**config.mk**
```make
export PLATFORM = ihp-sg13g2
export DESIGN_NAME = kn_stream_recovery_flat
export DESIGN_NICKNAME = d
export VERILOG_FILES = /design/src/rtl/kn_stream_recovery_if.sv /design/src/rtl/kn_stream_recovery.sv /design/src/flat_wrapper.sv
export SDC_FILE = /design/constraint.sdc
export NUM_CORES = 1
export LEC_CHECK = 0
export BUFFER_PORTS_ARGS = -buffer_cell sg13g2_buf_2
export CAP_MARGIN = 20
export CORE_MARGIN = 20
export CORE_UTILIZATION = 50
export CTS_CLUSTER_SIZE = 6
export DETAILED_ROUTE_END_ITERATION = 6
export HOLD_SLACK_MARGIN = 0.12
export PLACE_DENSITY_LB_ADDON = 0.3
export SLEW_MARGIN = 15
export SYNTH_ARGS = -nofsm -noshare
export SYNTH_HDL_FRONTEND = slang
export SYNTH_SLANG_ARGS = --single-unit
```
**constraint.sdc**
```tcl
create_clock -name clk -period 4.5 [get_ports clk]
set_clock_uncertainty 0.2 [all_clocks]
set_input_delay 0.225 -clock clk [delete_from_list [all_inputs] [get_ports clk]]
set_output_delay 0.225 -clock clk [all_outputs]
set_load 0.01 [all_outputs]
```
**src/rtl/kn_stream_recovery_if.sv**
```systemverilog
// Stream and frame-control bundle for kn_stream_recovery.
// The master drives frame control and samples; the slave returns the Kn stream and status.
interface kn_stream_recovery_if #(
  parameter int unsigned WIDTH = 16
);
  logic                    start;
  logic                    in_valid;
  logic signed [WIDTH-1:0] in_data;
  logic                    out_valid;
  logic signed [WIDTH-1:0] out_data;
  logic                    done;
  logic                    busy;
  logic                    sat_flag;

  modport master (
    output start, in_valid, in_data,
    input  out_valid, out_data, done, busy, sat_flag
  );

  modport slave (
    input  start, in_valid, in_data,
    output out_valid, out_data, done, busy, sat_flag
  );
endinterface

```
**src/rtl/kn_stream_recovery.sv**
```systemverilog
// Streaming Kn recovery: quantise residuals to multiples of 2^Q_SHIFT, apply ORDER
// cascaded running sums, and emit a saturated, frame-delimited Kn stream.
module kn_stream_recovery #(
  parameter int unsigned WIDTH     = 16,
  parameter int unsigned ACC_W     = 32,
  parameter int unsigned ORDER     = 2,
  parameter int unsigned Q_SHIFT   = 3,
  parameter int unsigned FRAME_LEN = 13
) (
  input logic                clk,
  input logic                reset,
  kn_stream_recovery_if.slave bus
);
  localparam int unsigned CNT_W = (FRAME_LEN > 1) ? $clog2(FRAME_LEN) : 1;
  localparam logic [CNT_W-1:0] LAST_IDX = CNT_W'(FRAME_LEN - 1);
  localparam logic signed [ACC_W-1:0] RND =
    (Q_SHIFT > 0) ? (ACC_W'(1) << (Q_SHIFT - 1)) : '0;
  localparam logic [ACC_W-1:0] Q_MASK = ~((ACC_W'(1) << Q_SHIFT) - ACC_W'(1));
  localparam logic signed [ACC_W-1:0] SAT_MAX = {{(ACC_W-WIDTH+1){1'b0}}, {(WIDTH-1){1'b1}}};
  localparam logic signed [ACC_W-1:0] SAT_MIN = {{(ACC_W-WIDTH+1){1'b1}}, {(WIDTH-1){1'b0}}};

  typedef enum logic [1:0] {IDLE, RUN, DRAIN} state_t;

  state_t                  state, state_next;
  logic [CNT_W-1:0]        cnt;
  logic                    accept_c, last_c;
  logic signed [WIDTH-1:0] x_r;
  logic                    x_v, x_last;
  logic signed [ACC_W-1:0] x_ext_c, q_c;
  logic                    hi_c, lo_c;
  // Stage 0 is the quantised sample; stages 1..ORDER are the integrators.
  logic signed [ACC_W-1:0] s [0:ORDER];
  logic [ORDER:0]          v, lst;

  // A sample is taken while running, or together with the start that opens a frame.
  assign accept_c = bus.in_valid && (bus.start || state == RUN);
  assign last_c   = accept_c && (bus.start ? (FRAME_LEN == 1) : (cnt == LAST_IDX));

  assign x_ext_c = ACC_W'(x_r);
  assign q_c     = (x_ext_c + RND) & Q_MASK;
  assign hi_c    = s[ORDER] > SAT_MAX;
  assign lo_c    = s[ORDER] < SAT_MIN;

  always_comb begin
    state_next = state;
    if (bus.start) begin
      state_next = last_c ? DRAIN : RUN;
    end else begin
      case (state)
        RUN:     if (last_c) state_next = DRAIN;
        DRAIN:   if (bus.done) state_next = IDLE;
        default: ;
      endcase
    end
  end

  always_ff @(posedge clk or posedge reset) begin
    if (reset) begin
      state    <= IDLE;
      bus.busy <= 1'b0;
    end else begin
      state    <= state_next;
      bus.busy <= (state_next != IDLE);
    end
  end

  // Datapath; a start flushes every stage so an aborted frame leaves no trace.
  always_ff @(posedge clk or posedge reset) begin
    if (reset) begin
      cnt          <= '0;
      x_r          <= '0;
      x_v          <= 1'b0;
      x_last       <= 1'b0;
      v            <= '0;
      lst          <= '0;
      for (int k = 0; k <= int'(ORDER); k++) s[k] <= '0;
      bus.out_valid <= 1'b0;
      bus.out_data  <= '0;
      bus.done      <= 1'b0;
      bus.sat_flag  <= 1'b0;
    end else if (bus.start) begin
      cnt    <= accept_c ? CNT_W'(1) : '0;
      if (accept_c) x_r <= bus.in_data;
      x_v    <= accept_c;
      x_last <= last_c;
      v      <= '0;
      lst    <= '0;
      for (int k = 0; k <= int'(ORDER); k++) s[k] <= '0;
      bus.out_valid <= 1'b0;
      bus.done      <= 1'b0;
      bus.sat_flag  <= 1'b0;
    end else begin
      if (accept_c) begin
        cnt <= cnt + CNT_W'(1);
        x_r <= bus.in_data;
      end
      x_v    <= accept_c;
      x_last <= last_c;
      v[0]   <= x_v;
      lst[0] <= x_last;
      if (x_v) s[0] <= q_c;
      for (int k = 1; k <= int'(ORDER); k++) begin
        v[k]   <= v[k-1];
        lst[k] <= lst[k-1];
        if (v[k-1]) s[k] <= s[k] + s[k-1];
      end
      bus.out_valid <= v[ORDER];
      bus.done      <= v[ORDER] && lst[ORDER];
      if (v[ORDER]) begin
        if (hi_c)      bus.out_data <= SAT_MAX[WIDTH-1:0];
        else if (lo_c) bus.out_data <= SAT_MIN[WIDTH-1:0];
        else           bus.out_data <= s[ORDER][WIDTH-1:0];
        if (hi_c || lo_c) bus.sat_flag <= 1'b1;
      end
    end
  end
endmodule

```
**src/flat_wrapper.sv**
```systemverilog
// flat-port wrapper written by rule: the top's interface ports become plain ports
module kn_stream_recovery_flat 
#(
  parameter int unsigned WIDTH     = 16,
  parameter int unsigned ACC_W     = 32,
  parameter int unsigned ORDER     = 2,
  parameter int unsigned Q_SHIFT   = 3,
  parameter int unsigned FRAME_LEN = 13
)
  (clk, reset, bus_start, bus_in_valid, bus_in_data, bus_out_valid, bus_out_data, bus_done, bus_busy, bus_sat_flag);
  kn_stream_recovery_if #(.WIDTH(WIDTH)) bus_i ();
  input logic clk;
  input logic reset;
  input wire logic [$bits(bus_i.start)-1:0] bus_start;
  input wire logic [$bits(bus_i.in_valid)-1:0] bus_in_valid;
  input wire logic [$bits(bus_i.in_data)-1:0] bus_in_data;
  output wire logic [$bits(bus_i.out_valid)-1:0] bus_out_valid;
  output wire logic [$bits(bus_i.out_data)-1:0] bus_out_data;
  output wire logic [$bits(bus_i.done)-1:0] bus_done;
  output wire logic [$bits(bus_i.busy)-1:0] bus_busy;
  output wire logic [$bits(bus_i.sat_flag)-1:0] bus_sat_flag;
  assign bus_i.start = bus_start;
  assign bus_i.in_valid = bus_in_valid;
  assign bus_i.in_data = bus_in_data;
  assign bus_out_valid = bus_i.out_valid;
  assign bus_out_data = bus_i.out_data;
  assign bus_done = bus_i.done;
  assign bus_busy = bus_i.busy;
  assign bus_sat_flag = bus_i.sat_flag;
  kn_stream_recovery #(.WIDTH(WIDTH), .ACC_W(ACC_W), .ORDER(ORDER), .Q_SHIFT(Q_SHIFT), .FRAME_LEN(FRAME_LEN)) u_core (.clk(clk), .reset(reset), .bus(bus_i));
endmodule
```
Word-level counts from Yosys, hierarchy flattened
Index checks and enable logic that the tools add are counted.
Widths: inputs -> output; s select.
{"block": "totals", "ff_bits": 146, "mem_bits_rw": 0, "memories": 0, "latchBits": 0, "mem_bits_ro": 0, "input_bits": 20, "out_inout_bits": 20, "word_cells": 61}
{"block": "classes", "mul": 0, "shift": 0, "order_cmp": 2, "n_eq_ne": 3, "n_mux": 22, "reduce_logical": 14, "addsub": 4, "bitwise": 1, "div_mod_pow": 0}
{"op": "$mux 32", "n": 3}
{"op": "$mux 96", "n": 1}
{"op": "$add 32x32->32", "n": 2}
{"op": "$gt 32x16->1 const B", "n": 1}
{"op": "$lt 32x16->1 const B", "n": 1}
{"op": "$mux 16", "n": 2}
{"op": "$add 16x4->17 const B", "n": 1}
{"op": "$reduce_bool 2->1", "n": 7}
{"op": "$mux 2", "n": 4}
{"op": "$mux 4", "n": 2}
{"op": "$mux 1", "n": 7}
{"op": "$mux 3", "n": 2}
{"op": "$add 4x1->4 const B", "n": 1}
{"op": "$eq 4x4->1 const B", "n": 1}
{"op": "$pmux 2 s2", "n": 1}
{"op": "$reduce_and 2->1", "n": 2}
{"op": "$logic_and 1x1->1", "n": 3}
{"op": "$eq 2x1->1 const B", "n": 1}
{"op": "$eq 2x2->1 const B", "n": 1}
{"op": "$logic_or 1x1->1", "n": 2}
{"op": "$not 1->1", "n": 1}

Longest topological paths before layout
Gate-level depths: netlist of the first run.
{"block": "logic_depth", "depth_word": 8, "depth_mapped": 15, "depth_no_buf": 12}

Least setup slack after synthesis of the first run
No wires, ideal clock.
{"block": "synth_timing", "path_type": "register -> register", "start": "reg u_core.s[35] (netlist name)", "end": "reg u_core.s[62] (netlist name)", "t_arrival_ps": 1864, "setup_slack_ps": 2313, "path_stages_with_launch": 16, "setup_ps": 123, "t_required_ps": 4177, "path_buffers": 3, "synth_period_minus_slack_ps": 2187, "path_cell_list": "dfrbpq_1 buf_8 a22oi_1 a221oi_1 or4_1 buf_4 a221oi_1 o21ai_1 nand4_1 nand4_1 buf_4 o21ai_1 and2_1 mux2_1 xnor2_1 nor2_1"}
{"block": "synth_via", "elab_chain_cells": 3}
{"item": "start: declaration", "line": "kn_stream_recovery.sv:32", "source": "logic signed [ACC_W-1:0] s [0:ORDER];"}
{"item": "start signal: indexed assignment", "line": "kn_stream_recovery.sv:105", "source": "if (v[k-1]) s[k] <= s[k] + s[k-1];"}
{"item": "$add 32x32->32", "line": "kn_stream_recovery.sv:105"}
{"item": "$mux 32", "line": "kn_stream_recovery.sv:105"}
{"item": "$mux 96", "line": "kn_stream_recovery.sv:81", "source": "end else if (bus.start) begin"}
Every way passes these cells. The select of a mux whose other input is x is not followed.
A chain may end at the register's enable or synchronous reset.

Worst setup path after layout of the first run
{"block": "layout_timing", "start": "reg u_core.s[35] (netlist name)", "end": "reg u_core.s[31] (netlist name)"}
Same word-level chain as after synthesis.

==> flow_summary.json, run 1 <==
{
  "cpMostUsedCell": "a221oi_1",
  "yosysWarnings": 1,
  "synth.area.top_cells": "dfrbpq_1, xnor2_1, nor2_1",
  "wl_per_cell_um": 21.2,
  "rrSetupSlack_ps": 1750,
  "wl_metal3_um": 10600,
  "fmax_mhz": 364,
  "setup_tns_ps": 0,
  "status": "complete, but fails checks",
  "drt_iter0_markers": 236,
  "dieArea_um2": 44700,
  "core-area_um2": 28400,
  "maxCapViolCount": 0,
  "grt_pass1_vias": 6792,
  "grt_pass1_wl_um": 39600,
  "min_period_ps": 2750,
  "post_route_cells_drive_above_1_share_pct": 8.80,
  "drc": 0,
  "clk_pin_slew_ps": 20,
  "cts_root_buf": "buf_8",
  "numCtsBuffers": 49,
  "num_rows": 44,
  "hold_path.class": "reg2reg",
  "fill_cells": 1499,
  "layout.nets": 1131,
  "gr-total-overflow": 0,
  "drt-metal2-wl_um": 12700,
  "path_cells": "nand3_1 > a221oi_1 > nor2_1 > o21ai_1 > a22oi_1 > a221oi_1 > nand4_1 > a221oi_1 > nor4_2 > mux2_1 > xor2_1 > nor2_1",
  "arrival_ps": 2810,
  "h-tree-depth": 5,
  "antenna_left": 0,
  "ys_types": 37,
  "worst_pin_slew_ps": 445,
  "power.internal_mw": 2.75,
  "layout_commonest_cell": "nor2_1",
  "pin_count": 40,
  "start_kind": "flip-flop",
  "critPathTopFamily": "compound AO/OA/AOI/OAI gates",
  "failed_checks": "fanout limit",
  "vias_per_cell": 5.86,
  "taps": 0,
  "total_leakage_power_nw": 824,
  "post-route-period-util_pct": 61.0,
  "clock_path_buffers": 3,
  "rsz0062_at_grt": "no",
  "antenna_cells": 0,
  "cts_tree": "done",
  "synth-seq-area-share_pct": 41.0,
  "crit_type": "reg2reg",
  "syn_avg_cell_area_um2": 14.8,
  "switchingPower_uw": 567,
  "vias": 6523,
  "dp_hpwl_um": 17600,
  "metal4WireLength_um": 274,
  "synth_area_leader_cell": "dfrbpq_1",
  "grt_usage_pct": 7.29,
  "synthCells": 990,
  "drv_slew": 0,
  "worstPathMaxFanout": 8,
  "clk_latency_ps": 370,
  "crit_slowest_cell": "o21ai_1",
  "hold_viol": 0,
  "die-height_um": 211,
  "synth_top_area_share_pct": 41.0,
  "p_comb_share_pct": 7.6,
  "dr.pass1.iters": 4,
  "fin_ws_ps": 1750,
  "cts.sinks": 123,
  "endpoint_kind": "flip-flop",
  "seq_power_share_pct": 48.2,
  "irDropWorstVdd_mv": 3.45,
  "grt_antenna_before_repair": 0,
  "cp_num_buf_inv": 0,
  "start_util_pct": 51.7,
  "gp_congestion": 0.495,
  "cpPeakStageDelay_ps": 370,
  "die_w_um": 211,
  "synth_nets": 1010,
  "power.density_nw_per_um2": 195,
  "drt-total-wl_um": 23600,
  "synth-seq-cells": 123,
  "postCtsSetupBuffers": 0,
  "layout_common_cells": "nor2_1, dfrbpq_1, nand2_1, o21ai_1, buf_1",
  "drv_fanout": 1,
  "netlist_area_um2": 14700,
  "switching_share_pct": 17.1,
  "syn2layout_area_growth_pct": 15.5,
  "setup_violations": 0,
  "clkPwrFrac_pct": 44.2,
  "grt_start_max_net_pins": 17,
  "portBuffers": 37,
  "worstPathRequired_ps": 4560,
  "pre_cts_ws_ps": 1720,
  "maxSlewHeadroom_pct": 82.3
}
## power by group through the flow
stage,logic (mW),clock network (mW),registers (mW)
after floorplan,0.164,0,1.60
after global placement,0.202,0,1.61
after detailed placement,0.205,0,1.61
after CTS,0.252,1.48,1.60
after global routing,0.280,1.54,1.60
final,0.252,1.46,1.60
## cell type report
class / instances / area (µm²) / area share (%)
Sequential cell: 123 / 6030 / 35.5
Clock inverter: 5 / 27.2 / 0.160
Timing Repair Buffer: 167 / 1730 / 10.2
Clock buffer: 49 / 1500 / 8.86
Inverter: 35 / 192 / 1.13
Multi-Input combinational cell: 735 / 7500 / 44.2
## per-stage QoR
step / std cells / util [%] / power (mW) / hold slack [ps] / area, µm²
floorplan: 990 / - / 1.77 / 44.0 / 14700
global placement: 1010 / 51.5 / 1.81 / 47.6 / 14600
detailed placement: 1010 / 51.5 / 1.81 / 51.2 / 14600
CTS: 1114 / 59.7 / 3.33 / 125 / 17000
global route: 1114 / 59.7 / 3.42 / 151 / 17000
finish: 1114 / 59.7 / 3.31 / 133 / 17000
## repair_timing
action | CTS | global route
hold endpoints to repair | 45 | 0
hold buffers | 50 | 0
resized for setup | 0 | 0
## cells in the mapped netlist (all sizes together)
| cell | count |
|---|---|
| nand3 | 22 |
| or4 | 1 |
| a22oi | 18 |
| nor4 | 14 |
| dlygate4sd2 | 1 |
| nand2b | 13 |
| nor2b | 23 |
| nor3 | 19 |
| nor2 | 140 |
| a21o | 18 |
| nand2 | 95 |
| dfrbpq | 123 |
| a221oi | 20 |
| mux2 | 20 |
| a21oi | 35 |
| or2 | 15 |
| or3 | 10 |
| xor2 | 42 |
| o21ai | 94 |
| and3 | 8 |
| nand3b | 8 |
| and2 | 28 |
| nand4 | 17 |
| buf | 96 |
| xnor2 | 71 |
| and4 | 4 |
| inv | 35 |
## path summary, 6_finish.rpt
| path | startpoint | to | depth (start not counted) |
|---|---|---|---|
| setup / recovery | u_core.s[35] | u_core.s[31] | 12 |
| hold / removal | u_core.x_r[12] | u_core.x_r[12] | 2 |
| setup reg to reg | u_core.s[35] | u_core.s[31] | 12 |
| hold reg to reg | u_core.x_r[12] | u_core.x_r[12] | 2 |
| max in group asynchronous | reset | u_core.x_r[6] | 6 |
| min in group asynchronous | reset | u_core.x_r[15] | 3 |
## flip-flops by register name, summed over array words and instances, names as in the netlist
| signal | cells |
|---|---|
| u_core.bus.busy | 1 |
| u_core.bus.done | 1 |
| u_core.bus.out_data | 16 |
| u_core.bus.out_valid | 1 |
| u_core.bus.sat_flag | 1 |
| u_core.cnt | 4 |
| u_core.lst | 3 |
| u_core.s | 75 |
| u_core.state | 2 |
| u_core.v | 3 |
| u_core.x_last | 1 |
| u_core.x_r | 14 |
| u_core.x_v | 1 |
## logic make-up (layout without fill, tap and decap cells)
family	Yosys count	in the layout	synth area share (%)
compound gates	185	185	12.8
xor+xnor	113	113	11.2
buf+inv	132	256	7.99
flops	123	123	41.0
mux	20	20	2.47
simple gates	417	417	24.6
## worst min-delay path, cell delays in order, from the launching register on
cell	delay [ps]
dfrbpq_1	160
inv_1	60
o21ai_1	70
## layer usage
layer | vias up | GRT usage (%) | part of all wire, %
Metal1 | 3637 | - | -
Metal2 | 2825 | 17.8 | 54
Metal3 | 61 | 12.0 | 45
Metal4 | 0 | 0 | 1.2
Metal5 | - | 0 | 0
(Power assumes the default switching activity.)
==> run 2, diff against run 1 <==
==> constraint.sdc (replaced) <==
create_clock -name clk -period 2.3 [get_ports clk]
set_clock_uncertainty 0.2 [all_clocks]
set_input_delay 0.115 -clock clk [delete_from_list [all_inputs] [get_ports clk]]
set_output_delay 0.115 -clock clk [all_outputs]
set_load 0.01 [all_outputs]
==> run 2 against run 1 <==
  * The run ends with fanout limit, setup timing unresolved
  * Critical path type unchanged
  * Sequential share of layout area is 2.6 points lower
  * Sequential cell count stayed put
  * Die area stayed put
  * Cell area is 8.1% higher
  * Largest cell class unchanged
  * Cell count is 12% higher
  * Via count is 10% higher
  * Highest routed layer unchanged
  * Critical path depth is 4 higher
  * First-iteration DRC count is 6.8% higher
  * Worst hold slack worse by 3.2 ps
==> flow_summary.json, run 2 (synthesis results as in run 1) <==
{
  "arrival_ps": 2400,
  "worstPathMaxFanout": 4,
  "taps": 0,
  "cts_tree": "done",
  "cts_root_buf": "buf_8",
  "power.density_nw_per_um2": 358,
  "setup_violations": 7,
  "fin_util_pct": 64.6,
  "syn2layout_area_growth_pct": 24.9,
  "clk_pin_slew_ps": 20,
  "maxSlewHeadroom_pct": 86.7,
  "fill_cells": 1427,
  "fmax_mhz": 424,
  "vias_per_cell": 5.73,
  "layout.nets": 1270,
  "total_leakage_power_nw": 757,
  "maxCapViolCount": 0,
  "crit_type": "reg2reg",
  "rsz0062_at_grt": "yes",
  "post_route_cells_drive_above_1_share_pct": 11.9,
  "die-height_um": 211,
  "grt_start_max_net_pins": 17,
  "antenna_cells": 0,
  "grt_antenna_before_repair": 0,
  "worst_pin_slew_ps": 334,
  "cp_num_buf_inv": 4,
  "top_regs": "u_core.s: 75 flops, u_core.bus.out_data: 16 flops, u_core.x_r: 14 flops",
  "layout_commonest_cell": "buf_1",
  "hold_path.class": "reg2reg",
  "num_rows": 44,
  "clk_latency_ps": 370,
  "largest_reg_flops": 75,
  "drv_slew": 0,
  "grt_usage_pct": 8.13,
  "placed_area_um2": 15400,
  "vias": 7178,
  "irDropWorstVdd_mv": 10.3,
  "cts.sinks": 123,
  "dieArea_um2": 44700,
  "clock_path_buffers": 3,
  "endpoint_kind": "flip-flop",
  "gr-total-overflow": 0,
  "drt_iter0_markers": 252,
  "drt-total-wl_um": 27200,
  "crit_slowest_cell": "dfrbpq_2",
  "antenna_left": 0,
  "gp_congestion": 0.496,
  "portBuffers": 37,
  "die_w_um": 211,
  "status": "complete, but fails checks",
  "layout_common_cells": "buf_1, nor2_1, dfrbpq_1, nand2_1, o21ai_1",
  "hold_viol": 0,
  "path_cells": "buf_1 > nand3_1 > a221oi_1 > nor2_1 > o21ai_1 > buf_4 > buf_1 > a22oi_1 > a221oi_1 > buf_2 > nand4_1 > a221oi_1 > nor4_2 > mux2_1 > xor2_1 > nor2_1",
  "failed_checks": "fanout limit, setup timing",
  "dp_hpwl_um": 18900,
  "cpMostUsedCell": "a221oi_1",
  "start_util_pct": 51.7,
  "drv_fanout": 1,
  "wl_per_cell_um": 21.7,
  "dr.pass1.iters": 4,
  "h-tree-depth": 5,
  "p_total_mw": 6.57,
  "cpPeakStageDelay_ps": 190,
  "start_kind": "flip-flop",
  "top_register": "u_core.s",
  "pre_cts_ws_ps": -77.6,
  "min_period_ps": 2360,
  "worstPathRequired_ps": 2340,
  "whs_ps": 130,
  "core-area_um2": 28400,
  "grt_pass1_vias": 7274,
  "pin_count": 40,
  "critPathTopFamily": "compound AO/OA/AOI/OAI gates",
  "fin_ws_ps": -58.5,
  "drc": 0,
  "grt_pass1_wl_um": 44000,
  "design_area_um2": 18400,
  "post-route-period-util_pct": 103,
  "numCtsBuffers": 49
}
run 2: cell count changes in the layout (fill, tap and decap cells not counted), sizes merged:
cell / delta
dlygate4sd3: +18
buf: +121
run 2: power by group:
part | internal (mW) | switching [mW] | total (mW)
clock network | 2.06 | 0.829 | 2.89
registers | 3.05 | 0.0665 | 3.12
logic | 0.291 | 0.262 | 0.554
run 2: final timing paths:
check                                startpoint              end  slack, ps  depth (start not counted)
worst min register to register  u_core.state[1]  u_core.state[1]        130                          2
worst max register to register     u_core.s[35]     u_core.s[31]        -60                         16
min in group asynchronous                 reset     u_core.s[62]        260                          3
max in group asynchronous                 reset     u_core.s[48]        970                          6
worst min-delay path            u_core.state[1]  u_core.state[1]        130                          2
worst max-delay path               u_core.s[35]     u_core.s[31]        -60                         16
run 2: routing by layer:
metal	wire length (µm)	GRT usage, %
Metal5	0	0
Metal4	368	0
Metal3	12200	13.4
Metal2	14600	19.8
run 2: worst register-to-register path, delay by kind of cell, from the launching register on:
kind                      cells  stage delay (ps)
DFF                           1              190
buffers and inverters         4              390
xor gates and xnor gates      1              100
and+or+nand+nor               5              520
muxes                         1              140
AOI/OAI and AO/OA             5              690
run 2: repair_timing:
action,4_1_cts,5_1_grt
pin swaps,34,40
setup buffers,14,18
setup endpoints to repair,19,23
hold buffers,68,0
resized for setup,8,28
hold endpoints to repair,95,0
run 2: final cells by class:
class / count / area [µm²] / share of cell area (%)
multi-input cells: 735 / 7590 / 41.3
flip-flops and latches: 123 / 6030 / 32.9
repair buffers: 306 / 3000 / 16.4
clock buffers: 49 / 1500 / 8.19
inverters: 35 / 196 / 1.07
clock inverters: 5 / 27.2 / 0.148
run 2: per-stage QoR:
step / cells / setup TNS (ps)
floorplan: 990 / 0
global placement: 1101 / -220
detailed placement: 1101 / -522
CTS: 1237 / -273
global route: 1253 / -3230
finish: 1253 / -211
==> run 3, diff against run 2 <==
--- a/config.mk
+++ b/config.mk
@@ -12,7 +12,7 @@
 export CTS_CLUSTER_SIZE = 6
 export DETAILED_ROUTE_END_ITERATION = 6
 export HOLD_SLACK_MARGIN = 0.12
-export PLACE_DENSITY_LB_ADDON = 0.3
+export PLACE_DENSITY_LB_ADDON = 0.12
 export SLEW_MARGIN = 15
 export SYNTH_ARGS = -nofsm -noshare
 export SYNTH_HDL_FRONTEND = slang
==> run 3 against run 2 <==
  * Critical path type unchanged
  * The flow still finishes with violations (fanout limit, setup timing)
  * Global-route usage is 0.14 points higher
  * Combinational power grew 2%
  * Largest cell class unchanged
  * Worst hold slack worse by 7.4 ps
  * Clock power about the same
  * Cell count is 2.2% higher
  * Highest routed layer unchanged
  * Maximum frequency fell by 1.0%
==> flow_summary.json, run 3 (synthesis results as in run 1) <==
{
  "status": "complete, but fails checks",
  "failed_checks": "fanout limit, setup timing",
  "start_util_pct": 51.7,
  "largest_reg_flops": 75,
  "numCtsBuffers": 49,
  "crit_type": "reg2reg",
  "syn2layout_area_growth_pct": 26.6,
  "portBuffers": 37,
  "cts_tree": "done",
  "min_period_ps": 2380,
  "drt-metal2-wl_um": 14100,
  "num_rows": 44,
  "h-tree-depth": 5,
  "total_leakage_power_nw": 736,
  "fmax_mhz": 420,
  "stdcell_count": 1280,
  "die-height_um": 211,
  "top_register": "u_core.s",
  "irDropWorstVdd_mv": 9.81,
  "drv_slew": 0,
  "layout_commonest_cell": "buf_1",
  "dp_hpwl_um": 19400,
  "drv_fanout": 1,
  "vias": 7198,
  "p_total_mw": 6.57,
  "worst_pin_slew_ps": 328,
  "clk_pin_slew_ps": 20,
  "grt_antenna_before_repair": 0,
  "placed_cells": 1110,
  "cts_root_buf": "buf_8",
  "maxSlewHeadroom_pct": 86.9,
  "layout.nets": 1297,
  "arrival_ps": 2430,
  "layout_common_cells": "buf_1, nor2_1, dfrbpq_1, o21ai_1, nand2_1",
  "metal4WireLength_um": 543,
  "hold_viol": 0,
  "gp_congestion": 0.495,
  "grt_usage_pct": 8.27,
  "start_kind": "flip-flop",
  "antenna_left": 0,
  "vias_per_cell": 5.62,
  "wl_per_cell_um": 21.3,
  "endpoint_kind": "flip-flop",
  "cts.sinks": 123,
  "hold_path.class": "reg2reg",
  "setup_tns_ps": -706,
  "gr-total-overflow": 0,
  "pin_count": 40,
  "taps": 0,
  "top_regs": "u_core.s: 75 flops, u_core.bus.out_data: 16 flops, u_core.x_r: 14 flops",
  "post-route-period-util_pct": 104,
  "drt_iter0_markers": 229,
  "core-area_um2": 28400,
  "setup_violations": 14,
  "clk_latency_ps": 370,
  "wl_metal3_um": 12600,
  "die_w_um": 211,
  "antenna_cells": 0,
  "maxCapViolCount": 0,
  "worstPathRequired_ps": 2350,
  "rsz0062_at_grt": "yes",
  "dr.pass1.iters": 5,
  "fin_ws_ps": -83.3,
  "post_route_cells_drive_above_1_share_pct": 12.3,
  "power.density_nw_per_um2": 353,
  "grt_pass1_vias": 7540,
  "clock_path_buffers": 3,
  "drt-total-wl_um": 27300,
  "grt_pass1_wl_um": 44500,
  "worstPathMaxFanout": 7,
  "grt_start_max_net_pins": 17,
  "drc": 0,
  "dieArea_um2": 44700
}
-- run 3: timing repair --
| action | CTS | global route |
|---|---|---|
| hold buffers | 71 | 0 |
| setup endpoints to repair | 17 | 30 |
| endpoints found under the hold margin | 98 | 0 |
| pin swaps | 22 | 44 |
| setup buffers | 40 | 18 |
| resized for setup | 9 | 31 |
-- run 3: cell type report --
class	instances	area (µm²)
clock inverters	5	27.2
fillers	1448	9820
clock buffers	49	1500
flip-flops and latches	123	6030
inverters	35	194
repair buffers	333	3240
multi-input cells	735	7610
-- run 3: per-stage QoR --
step                      utilization (%)  setup WS (ps)  hold WS [ps]  instance area [µm²]
after floorplan                         -            113          9.54                14700
after global placement               54.3          -76.3          48.5                15400
after detailed placement             54.3           -131          50.2                15400
after CTS                            64.8           2.42           128                18400
after global routing                 65.5           -219           135                18600
final                                65.5          -83.3           122                18600
-- run 3: routing by layer --
| layer | track usage [%] | share of wire [%] | up-vias |
|---|---|---|---|
| Metal4 | 0.119 | 2.0 | 0 |
| Metal2 | 19.3 | 52 | 3125 |
| Metal1 | - | - | 3964 |
| Metal3 | 14.2 | 46 | 109 |
| Metal5 | 0 | 0 | - |
-- run 3: critical path, cell delays in order (launching register included) --
cell and delay (ps):
dfrbpq_2 190, buf_8 80, a22oi_1 100, buf_2 120, a221oi_1 40, or4_1 220, a221oi_1 210, o21ai_1 160
nand4_1 90, nand4_1 150, buf_4 140, o21ai_1 90, o21ai_1 120, mux2_1 200, xnor2_1 110, nor2_2 40
-- run 3: worst paths after layout --
check,from,to,slack (ps),depth (start not counted)
worst max-delay path,u_core.s[35],u_core.s[63],-80,15
worst min-delay path,u_core.v[2],u_core.bus.sat_flag,120,2
worst max register to register,u_core.s[35],u_core.s[63],-80,15
worst min register to register,u_core.v[2],u_core.bus.sat_flag,120,2
max in group asynchronous,reset,u_core.s[63],1040,6
min in group asynchronous,reset,u_core.s[16],180,3
-- run 3: report_power, final --
part           total [mW]  switching [mW]  internal, mW
combinational       0.564           0.263         0.301
sequential           3.12          0.0664          3.05
clock                2.89           0.825          2.06
total                6.57            1.15          5.42
